### src/rtl/bitrev_reorder_ctrl.sv
// bitrev_reorder_ctrl: buffers frames of N = 2**ADDR_W samples in natural order and
// replays each frame in bit-reversed address order.
// Optional build macro BITREV_PINGPONG_EN adds a second bank so that one frame can
// fill while the previous one drains; without it a single bank alternates FILL/DRAIN.
module bitrev_reorder_ctrl #(
  parameter int unsigned ADDR_W = 3,
  parameter int unsigned DATA_W = 8
) (
  input  logic              clk,
  input  logic              rst_n,
  input  logic              in_valid,
  output logic              in_ready,
  input  logic [DATA_W-1:0] in_data,
  input  logic              in_last,
  output logic              out_valid,
  input  logic              out_ready,
  output logic [DATA_W-1:0] out_data,
  output logic              out_last,
  output logic              frame_err
);

  localparam int unsigned N = 2 ** ADDR_W;
`ifdef BITREV_PINGPONG_EN
  localparam int unsigned NumBanks = 2;
  localparam int unsigned MemAw    = ADDR_W + 1;
`else
  localparam int unsigned NumBanks = 1;
  localparam int unsigned MemAw    = ADDR_W;
`endif
  localparam logic [ADDR_W-1:0] LastAddr = {ADDR_W{1'b1}};

  typedef enum logic {StFill, StDrain} state_e;

  // Two state slots exist in both builds; the single-bank build pins both pointers
  // to slot 0, so slot 1 never leaves StFill.
  state_e st_q [2];
  state_e st_d [2];

  logic [ADDR_W-1:0] wr_cnt_q, wr_cnt_d;
  logic [ADDR_W-1:0] rd_cnt_q, rd_cnt_d;
  logic              wr_bank_q, wr_bank_d;
  logic              rd_bank_q, rd_bank_d;
  logic              frame_err_q, frame_err_d;

  logic [DATA_W-1:0] mem_q [NumBanks*N];
  logic [MemAw-1:0]  wr_addr, rd_addr;

  logic in_fire, out_fire, fill_done, drain_done;

  function automatic logic [ADDR_W-1:0] bitrev(input logic [ADDR_W-1:0] a);
    logic [ADDR_W-1:0] r;
    for (int unsigned i = 0; i < ADDR_W; i++) begin
      r[i] = a[ADDR_W-1-i];
    end
    return r;
  endfunction

`ifdef BITREV_PINGPONG_EN
  assign wr_addr = {wr_bank_q, wr_cnt_q};
  assign rd_addr = {rd_bank_q, bitrev(rd_cnt_q)};
`else
  assign wr_addr = wr_cnt_q;
  assign rd_addr = bitrev(rd_cnt_q);
`endif

  // Handshake outputs; both are held low while reset is asserted.
  always_comb begin
    in_ready  = rst_n & (st_q[wr_bank_q] == StFill);
    out_valid = rst_n & (st_q[rd_bank_q] == StDrain);
    out_last  = out_valid & (rd_cnt_q == LastAddr);
    out_data  = mem_q[rd_addr];
    frame_err = frame_err_q;
  end

  // Next-state: counters, per-bank FILL/DRAIN, bank pointers and the sticky error flag.
  always_comb begin
    in_fire    = in_valid & in_ready;
    out_fire   = out_valid & out_ready;
    fill_done  = in_fire & (wr_cnt_q == LastAddr);
    drain_done = out_fire & (rd_cnt_q == LastAddr);

    st_d        = st_q;
    wr_cnt_d    = wr_cnt_q;
    rd_cnt_d    = rd_cnt_q;
    frame_err_d = frame_err_q;

    if (in_fire) begin
      wr_cnt_d = wr_cnt_q + ADDR_W'(1);
      // in_last is only checked against the counter; it never ends a frame.
      if (in_last != (wr_cnt_q == LastAddr)) begin
        frame_err_d = 1'b1;
      end
    end
    if (out_fire) begin
      rd_cnt_d = rd_cnt_q + ADDR_W'(1);
    end
    // Fill and drain always act on different banks, so both may land in one cycle.
    if (fill_done) begin
      st_d[wr_bank_q] = StDrain;
    end
    if (drain_done) begin
      st_d[rd_bank_q] = StFill;
    end

`ifdef BITREV_PINGPONG_EN
    wr_bank_d = wr_bank_q ^ fill_done;
    rd_bank_d = rd_bank_q ^ drain_done;
`else
    wr_bank_d = 1'b0;
    rd_bank_d = 1'b0;
`endif
  end

  // Control state register with synchronous active-low reset.
  always_ff @(posedge clk) begin
    if (!rst_n) begin
      st_q[0]     <= StFill;
      st_q[1]     <= StFill;
      wr_cnt_q    <= '0;
      rd_cnt_q    <= '0;
      wr_bank_q   <= 1'b0;
      rd_bank_q   <= 1'b0;
      frame_err_q <= 1'b0;
    end else begin
      st_q        <= st_d;
      wr_cnt_q    <= wr_cnt_d;
      rd_cnt_q    <= rd_cnt_d;
      wr_bank_q   <= wr_bank_d;
      rd_bank_q   <= rd_bank_d;
      frame_err_q <= frame_err_d;
    end
  end

  // Sample storage; not reset, every entry is rewritten before it is read.
  always_ff @(posedge clk) begin
    if (in_fire) begin
      mem_q[wr_addr] <= in_data;
    end
  end

endmodule

### config.mk
export PLATFORM = ihp-sg13g2
export DESIGN_NAME = bitrev_reorder_ctrl
export DESIGN_NICKNAME = d
export VERILOG_FILES = /design/src/rtl/bitrev_reorder_ctrl.sv
export SDC_FILE = /design/constraint.sdc
export NUM_CORES = 1
export LEC_CHECK = 0
export BUFFER_PORTS_ARGS = -buffer_cell sg13g2_buf_4
export CORE_MARGIN = 20
export CORE_UTILIZATION = 25
export DETAILED_ROUTE_END_ITERATION = 8
export GPL_TIMING_DRIVEN = 0
export PLACE_DENSITY_LB_ADDON = 0.05
export SLEW_MARGIN = 10
export SYNTH_ARGS = -nofsm -noshare
export SYNTH_HDL_FRONTEND = slang
export SYNTH_SLANG_ARGS = --single-unit
### constraint.sdc
create_clock -name clk -period 1 [get_ports clk]
set_input_delay 0.15 -clock clk [delete_from_list [all_inputs] [get_ports clk]]
set_output_delay 0.15 -clock clk [all_outputs]
set_load 0.05 [all_outputs]
==> reports/results.ini, run 1 <==
[floorplanning]
taps=0
start_util=0.2568
rows=41
die_area_mm2=0.03942
die_w_um=198.6
io_pins=25
die_h_um=198.6
core_mm2=0.02447

[clock_tree]
numCtsBuffers=17
htree_levels=4
clk_latency_ps=290
clockRootBuffer=buf_8
tritoncts=done
ctsHoldBuffers=0
clockBufferDepth=2
clkSinkCount=75
path_clk_slew_ps=30

[worst_setup_path]
crit_required_ps=850
crit_type=flip-flop to output pin
critPathMaxStageDelay_ps=230
worstPathArrival_ps=1190
crit_family=multiplexers
slowest_stage=mux4_1
critical_path.max_fanout=8
cp-start-kind=flip-flop
cp_cell_sequence=buf_8 > buf_16 > buf_16 > mux4_1 > mux2_2 > buf_8
worstSetupEndpointType=output pin
crit_buf_inv=4

[power]
p_int_mw=7.783
ir_worst_vdd_mv=7.740
p_total_mw=9.381
comb_power_share=0.102
cellLeakagePower_nw=1063
clock_power_share=0.383
p_switching_mw=1.597
swShare=0.1703
power.density_mw_per_mm2=1091
seq_power_share=0.515

[outcome]
status=complete, but fails checks
violations=fanout limit, setup timing

[worst_hold_path]
hold_class=primary input to flip-flop

[job]
maxCapViolations=0

[placement]
dp_hpwl_um=7527
gp_congestion=0.4721
placed_area_mm2=0.007281
io_buffers=24
place_ws_ps=-709.1

[timing]
fin_skew_ps=2.872
worst_pin_slew_ps=367.9
relSlewSlack=0.8533
period_share=1.337
hold_viol_final=0
setup_ws_ps=-337.0
finalSetupViolations=43
fmax_mhz=747.9
rsz0062_at_grt=yes
slew_viol_final=0
drv_fanout=1
period_needed_ps=1337

[route]
drtPass1Iterations=4
drtIter0Drc=54
routed_wl_um=11490
dr_wl_metal4_um=48
viasPerCell=5.343
post_drt_wl_per_cell_um=30.32
wl_metal2_um=5999
drc=0
vias=2025
ant_nets=0
route.metal3.wl_um=5441

[layout]
final_common_cell=tiehi
final_area_mm2=0.008600
layout-drive-gt1-share=0.2375
finish.utilization=0.3514
most-common-layout-cells=75 x tiehi, 72 x dfrbpq_1, 64 x mux2_1, 23 x buf_8
fill_cells=1513
syn_to_final_growth_pct=36.84
insertedDiodeCount=0
finalNetCount=379

[global_route]
grt_pass1_vias=2307
metal2_usage=0.1009
grt_use_metal3=0.07250
grt_max_degree=17
busiest_layer=Metal2
grt_pass1_wl_um=17280
grt_use_metal4=0
track_usage=0.04259
gr-total-overflow=0
antenna_found_initial=0

[synth]
netlist_area_mm2=0.006285
synthDominantCellAreaShare=0.5846
yosysSeqAreaShare=0.5846
synth.area.top_cells=dfrbpq_1 58%, mux2_1 21%, mux4_1 9.7%
syn_avg_cell_area_um2=28.06
synth_top_cell_by_area=dfrbpq_1
synth_cells=224
yosysWarnings=1
ys_ff_latch=75
synth.distinct_cells=28

worst register-to-register path: stages, from the launching register on:
cell,delay (ps)
dfrbpq_2,190
buf_8,80
nand2b_2,150
nor4_2,220
buf_4,180
mux2_1,160
cell usage after synthesis:
library cell and instances:
xnor2_1 1, nand2b_2 2, o21ai_1 2, mux4_1 16, and3_1 1, nand2_1 4, a221oi_1 1, buf_2 4
buf_1 5, nand2b_1 1, nor3_2 2, nor2_1 7, nor4_2 5, xor2_1 3, or3_2 1, dfrbpq_1 75
nand3_1 1, inv_1 5, a21oi_1 4, or4_1 1, tiehi 1, or3_1 2, mux2_1 72, or2_1 1
and2_1 1, buf_4 2, nand4_1 3, buf_16 1
cell type report:
class / count / area [um2] / share of cell area
flip-flops and latches: 75 / 3680 / 0.4278
multi-input cells: 131 / 2451 / 0.2850
repair buffers: 53 / 898.1 / 0.1044
clock buffers: 27 / 821.9 / 0.09557
tie cells: 75 / 544.3 / 0.06329
plain buffers: 8 / 145.2 / 0.01688
inverters: 5 / 32.66 / 0.003797
clock inverters: 5 / 27.22 / 0.003165
flip-flops by register name, indices dropped and copies added (netlist names), named ones only:
signal,cells
st_q,1
wr_addr,3
mem_q,64
rd_cnt_q,3
frame_err,1
kinds of logic (layout without fill, tap and decap cells):
group | Yosys count | after routing | synth area share
other | 1 | 75 | 0.001155
muxes | 88 | 88 | 0.3048
AOI/OAI and AO/OA | 7 | 7 | 0.01097
buffers and inverters | 17 | 98 | 0.02771
DFF | 75 | 75 | 0.5846
xor gates and xnor gates | 4 | 4 | 0.009238
and+or+nand+nor | 32 | 32 | 0.06149
what timing repair did:
action                                  4_1_cts  5_1_grt
pin swaps                                     9        4
resized for setup                            33        7
setup buffers                                23        0
endpoints found under the setup margin       77       73
layer usage:
| layer | part of all wire | up-vias |
|---|---|---|
| Metal1 | - | 1133 |
| Metal2 | 0.52 | 884 |
| Metal3 | 0.47 | 8 |
| Metal4 | 0.0042 | 0 |
| Metal5 | 0 | - |
worst paths after layout:
check | endpoint | cells after the start | slack, ps | start
hold / removal | frame_err | 3 | 30 | rst_n
hold reg to reg | mem_q[4][5] | 1 | 320 | mem_q[4][5]
setup / recovery | out_data[7] | 6 | -340 | flip-flop
setup reg to reg | mem_q[6][1] | 5 | -90 | st_q[1]
through the flow:
stage / cells / setup TNS (ps) / hold slack [ps]
final: 379 / -4027 / 28.66
after global placement: 322 / -29090 / 308.1
after global routing: 379 / -7329 / 21.61
after floorplan: 298 / -4225 / 242.7
after detailed placement: 328 / -39890 / 310.1
after CTS: 380 / -4689 / 7.239
power groups by stage:
stage	Combinational, mW	Sequential [mW]	Clock [mW]
floorplan	0.634	4.82	0
global placement	0.852	4.87	0
detailed placement	0.857	4.87	0
CTS	0.949	4.84	3.69
global route	1.04	4.87	3.80
finish	0.954	4.83	3.59
No activity file was read; power rests on OpenSTA's default activity.
==> inputs of run 2 (changes only) <==
--- a/config.mk
+++ b/config.mk
@@ -7,11 +7,11 @@
 export LEC_CHECK = 0
 export BUFFER_PORTS_ARGS = -buffer_cell sg13g2_buf_4
 export CORE_MARGIN = 20
-export CORE_UTILIZATION = 25
+export CORE_UTILIZATION = 35
 export DETAILED_ROUTE_END_ITERATION = 8
 export GPL_TIMING_DRIVEN = 0
 export PLACE_DENSITY_LB_ADDON = 0.05
-export SLEW_MARGIN = 10
 export SYNTH_ARGS = -nofsm -noshare
 export SYNTH_HDL_FRONTEND = slang
 export SYNTH_SLANG_ARGS = --single-unit
+export TNS_END_PERCENT = 30
==> reports/results.ini, run 2 (synthesis gave the netlist of run 1 again) <==
[outcome]
status=complete, but fails checks  ; unchanged
violations=fanout limit, setup timing  ; unchanged

[timing]
drv_fanout=1  ; unchanged
fin_skew_ps=5.379  ; was 2.872 ps
period_needed_ps=1379  ; was 1337 ps
slew_viol_final=0  ; unchanged
hold_viol_final=0  ; unchanged
rsz0062_at_grt=yes  ; unchanged
worst_pin_slew_ps=345.3  ; was 367.9 ps
fmax_mhz=725.2  ; was 747.9 MHz
relSlewSlack=0.8623  ; was 0.8533
finalSetupViolations=73  ; was 43
setup_ws_ps=-378.9  ; was -337.0 ps
period_share=1.379  ; was 1.337
setup_tns_ps=-5521  ; was -4027 ps

[power]
ir_worst_vdd_mv=9.584  ; was 7.740 mV
cellLeakagePower_nw=617.3  ; was 1063 nW
p_total_mw=7.984  ; was 9.381 mW
power.density_mw_per_mm2=964.1  ; was 1091 mW/mm2

[route]
vias=2061  ; was 2025
drtPass1Iterations=3  ; was 4
routed_wl_um=10830  ; was 11490 um
viasPerCell=5.424  ; was 5.343
drtIter0Drc=71  ; was 54
post_drt_wl_per_cell_um=28.49  ; was 30.32 um
ant_nets=0  ; unchanged
drc=0  ; unchanged

[layout]
syn_to_final_growth_pct=31.76  ; was 36.84%
final_area_mm2=0.008281  ; was 0.008600 mm2
finish.utilization=0.4829  ; was 0.3514
insertedDiodeCount=0  ; unchanged
layout-drive-gt1-share=0.2342  ; was 0.2375
largest_register_ff_count=64  ; unchanged
largest-register=mem_q  ; unchanged
finalNetCount=380  ; was 379
final_common_cell=tiehi  ; unchanged
most-common-layout-cells=75 x tiehi, 72 x dfrbpq_1, 64 x mux2_1, 39 x buf_8, 19 x buf_4  ; was 75 x tiehi, 72 x dfrbpq_1, 64 x mux2_1, 23 x buf_8

[global_route]
grt_pass1_vias=2286  ; was 2307
grt_pass1_wl_um=16750  ; was 17280 um
grt_max_degree=17  ; unchanged
track_usage=0.05181  ; was 0.04259
gr-total-overflow=0  ; unchanged
antenna_found_initial=0  ; unchanged

[clock_tree]
tritoncts=done  ; unchanged
clkSinkCount=75  ; unchanged
clockRootBuffer=buf_4  ; was buf_8
htree_levels=4  ; unchanged
numCtsBuffers=17  ; unchanged
clockBufferDepth=2  ; unchanged
clk_latency_ps=340  ; was 290 ps
path_clk_slew_ps=30  ; about the same

[floorplanning]
core_mm2=0.01715  ; was 0.02447 mm2
die_h_um=174.0  ; was 198.6 um
die_area_mm2=0.03028  ; was 0.03942 mm2
start_util=0.3665  ; was 0.2568
io_pins=25  ; unchanged
die_w_um=174.0  ; was 198.6 um
rows=34  ; was 41
taps=0  ; unchanged

[worst_setup_path]
regToRegSetupSlack_ps=-90  ; about the same
crit_type=flip-flop to output pin  ; unchanged
critPathMaxStageDelay_ps=230  ; about the same
cp-start-kind=flip-flop  ; unchanged
r2r_end=mem_q[1][5]  ; was mem_q[6][1]
crit_end=out_data[6]  ; was out_data[7]
cp_cell_sequence=buf_8 > buf_16 > buf_16 > mux4_1 > mux2_2 > buf_8  ; unchanged
worstSetupEndpointType=output pin  ; unchanged
timing.rr.start=st_q[1]  ; unchanged
r2r_cells=6  ; was 5
crit_required_ps=850  ; about the same
slowest_stage=mux4_1  ; unchanged
worstPathArrival_ps=1230  ; was 1190 ps
critical_path.max_fanout=8  ; unchanged

[job]
maxCapViolations=0  ; unchanged

[placement]
io_buffers=24  ; unchanged
place_ws_ps=-631.4  ; was -709.1 ps
gp_congestion=0.4991  ; was 0.4721
placed_area_mm2=0.007279  ; was 0.007281 mm2
dp_hpwl_um=6934  ; was 7527 um

[worst_hold_path]
hold_class=primary input to flip-flop  ; unchanged
worst_hold_startpoint=in_data[2]  ; was rst_n
holdPathStages=2  ; was 3

## run 2: cell types whose count changed in the layout (fill, tap and decap cells not counted), sizes merged
cell	change
buf	-4
dlygate4sd3	+5
## run 2: how the worst min path moves through the flow
stage | end | slack [ps]
floorplan | frame_err | 240
global placement | mem_q[6][2] | 310
detailed placement | mem_q[0][0] | 310
CTS | mem_q[6][7] | 20
global route | mem_q[3][2] | 0.05
finish | mem_q[3][2] | 40
## run 2: timing repair
action                     in CTS  in global routing
setup endpoints to repair      76                 75
gates resized for setup        26                 10
hold buffers                    2                  3
pin swaps                       7                  6
setup buffers                  15                  2
hold endpoints to repair        1                  3
## run 2: final cells by class
type | count | area (um2)
Buffer | 10 | 177.8
Clock buffer | 27 | 464.5
Clock inverter | 5 | 27.22
Fill cell | 945 | 8869
Inverter | 5 | 27.22
Multi-Input combinational cell | 131 | 2448
Sequential cell | 75 | 3680
Tie cell | 75 | 544.3
Timing Repair Buffer | 52 | 912.6
## run 2: per-stage QoR
step,instances,hold slack [ps]
detailed placement,328,310.8
finish,380,37.32
global placement,322,308.0
floorplan,298,242.7
CTS,375,16.71
global route,380,0.05074
## run 2: routing by layer
metal / up-vias / global-route usage / wire (um)
Metal5: - / 0 / 0
Metal3: 16 / 0.08543 / 4944
Metal4: 0 / 0 / 102
Metal1: 1133 / - / -
Metal2: 912 / 0.1263 / 5781
## run 2: report_power, final
| part | internal (mW) | switching [mW] |
|---|---|---|
| registers | 4.68 | 0.151 |
| clock network | 1.33 | 0.857 |
| logic | 0.590 | 0.375 |
## run 2: critical path: cells and delay by family, from the launching register on
| family | cells | cell delay, ps |
|---|---|---|
| buffers and inverters | 4 | 330 |
| flip-flops | 1 | 190 |
| multiplexers | 2 | 380 |
==> inputs of run 3 (changes only) <==
--- a/config.mk
+++ b/config.mk
@@ -10,6 +10,7 @@
 export CORE_UTILIZATION = 35
 export DETAILED_ROUTE_END_ITERATION = 8
 export GPL_TIMING_DRIVEN = 0
+export MAX_ROUTING_LAYER = Metal4
 export PLACE_DENSITY_LB_ADDON = 0.05
 export SYNTH_ARGS = -nofsm -noshare
 export SYNTH_HDL_FRONTEND = slang
==> reports/results.ini, run 3 (synthesis gave the netlist of run 1 again) <==
[floorplanning]
die_area_mm2=0.03028  ; unchanged
die_h_um=174.0  ; unchanged
die_w_um=174.0  ; unchanged
io_pins=25  ; unchanged
taps=0  ; unchanged
rows=34  ; unchanged
start_util=0.3665  ; unchanged
core_mm2=0.01715  ; unchanged

[timing]
fmax_mhz=725.1  ; was 725.2 MHz
setup_ws_ps=-379.1  ; was -378.9 ps
hold_viol_final=0  ; unchanged
fin_skew_ps=6.176  ; was 5.379 ps
relSlewSlack=0.8651  ; was 0.8623
period_share=1.379  ; about the same
slew_viol_final=0  ; unchanged
drv_fanout=1  ; unchanged
worst_pin_slew_ps=338.2  ; was 345.3 ps
period_needed_ps=1379  ; about the same
holdWs_ps=33.43  ; was 37.32 ps
rsz0062_at_grt=yes  ; unchanged
finalSetupViolations=73  ; unchanged

[worst_setup_path]
cp-start-kind=flip-flop  ; unchanged
slowest_stage=mux4_1  ; unchanged
crit_required_ps=850  ; about the same
worstSetupEndpointType=output pin  ; unchanged
worstPathArrival_ps=1230  ; about the same
crit_type=flip-flop to output pin  ; unchanged
critical_path.max_fanout=8  ; unchanged
cp_cell_sequence=buf_8 > buf_16 > buf_16 > mux4_1 > mux2_2 > buf_8  ; unchanged
critPathMaxStageDelay_ps=230  ; about the same

[layout]
layout-drive-gt1-share=0.2361  ; was 0.2342
finish.utilization=0.4800  ; was 0.4829
largest-register=mem_q  ; unchanged
final_common_cell=tiehi  ; unchanged
most-common-layout-cells=75 x tiehi, 72 x dfrbpq_1, 64 x mux2_1, 39 x buf_8, 19 x buf_4  ; unchanged
largest_register_ff_count=64  ; unchanged
syn_to_final_growth_pct=30.98  ; was 31.76%
insertedDiodeCount=0  ; unchanged
finalNetCount=377  ; was 380

[route]
vias=2059  ; was 2061
ant_nets=0  ; unchanged
viasPerCell=5.462  ; was 5.424
drtIter0Drc=76  ; was 71
drc=0  ; unchanged
routed_wl_um=10790  ; was 10830 um
post_drt_wl_per_cell_um=28.63  ; was 28.49 um
drtPass1Iterations=4  ; was 3

[global_route]
gr-total-overflow=0  ; unchanged
antenna_found_initial=0  ; unchanged
grt_pass1_wl_um=16750  ; about the same
grt_max_degree=17  ; unchanged
grt_pass1_vias=2302  ; was 2286
track_usage=0.07147  ; was 0.05181

[placement]
dp_hpwl_um=6934  ; unchanged
gp_congestion=0.6025  ; was 0.4991
io_buffers=24  ; unchanged
place_ws_ps=-631.4  ; unchanged

[clock_tree]
clockRootBuffer=buf_4  ; unchanged
tritoncts=done  ; unchanged
numCtsBuffers=17  ; unchanged
clk_latency_ps=340  ; about the same
htree_levels=4  ; unchanged
clockBufferDepth=2  ; unchanged
path_clk_slew_ps=40  ; was 30 ps
clkSinkCount=75  ; unchanged

[outcome]
status=complete, but fails checks  ; unchanged
violations=fanout limit, setup timing  ; unchanged

[job]
maxCapViolations=0  ; unchanged

[worst_hold_path]
hold_class=primary input to flip-flop  ; unchanged

[power]
p_total_mw=7.974  ; was 7.984 mW
power.density_mw_per_mm2=968.7  ; was 964.1 mW/mm2
cellLeakagePower_nw=618.9  ; was 617.3 nW
ir_worst_vdd_mv=9.626  ; was 9.584 mV

[run 3: cell type report]
type	instances	area (um2)
plain buffers	10	177.8
clock buffers	27	464.5
clock inverters	5	27.22
fillers	951	8918
inverters	5	27.22
multi-input cells	131	2448
flip-flops and latches	75	3680
tie cells	75	544.3
repair buffers	49	863.7
[run 3: worst max-delay path, delay by kind of cell, from the launching register on]
kind     cells  cell delay (ps)
mux          2              390
buf+inv      4              330
flops        1              190
[run 3: routing by layer]
metal / wire [um] / vias up / track usage
Metal1: - / 1127 / -
Metal2: 5649 / 912 / 0.1245
Metal3: 4956 / 20 / 0.08554
Metal4: 186 / 0 / 0
Metal5: 0 / - / -
[run 3: final timing paths]
check	from	endpoint	slack, ps	cells past startpoint
setup / recovery	flip-flop	out_data[6]	-380	6
hold / removal	in_data[7]	mem_q[7][7]	30	2
setup reg to reg	st_q[1]	mem_q[1][5]	-100	6
hold reg to reg	frame_err	frame_err	320	2
[run 3: power by group]
| part | switching (mW) | internal (mW) |
|---|---|---|
| Combinational | 0.376 | 0.584 |
| Clock | 0.854 | 1.33 |
| Sequential | 0.151 | 4.68 |
[run 3: metrics by stage]
| stage | area, um2 | instances | TNS (ps) |
|---|---|---|---|
| floorplan | 6887 | 298 | -4370 |
| global placement | 7236 | 322 | -26950 |
| detailed placement | 7279 | 328 | -38750 |
| CTS | 8145 | 375 | -4908 |
| global route | 8232 | 377 | -9213 |
| finish | 8232 | 377 | -5805 |
[run 3: repair_timing]
item	4_1_cts	5_1_grt
setup endpoints to repair	76	75
setup buffers	15	2
endpoints found under the hold margin	1	0
hold buffers	2	0
pin swaps	7	6
resized for setup	26	10
gates cloned	0	0
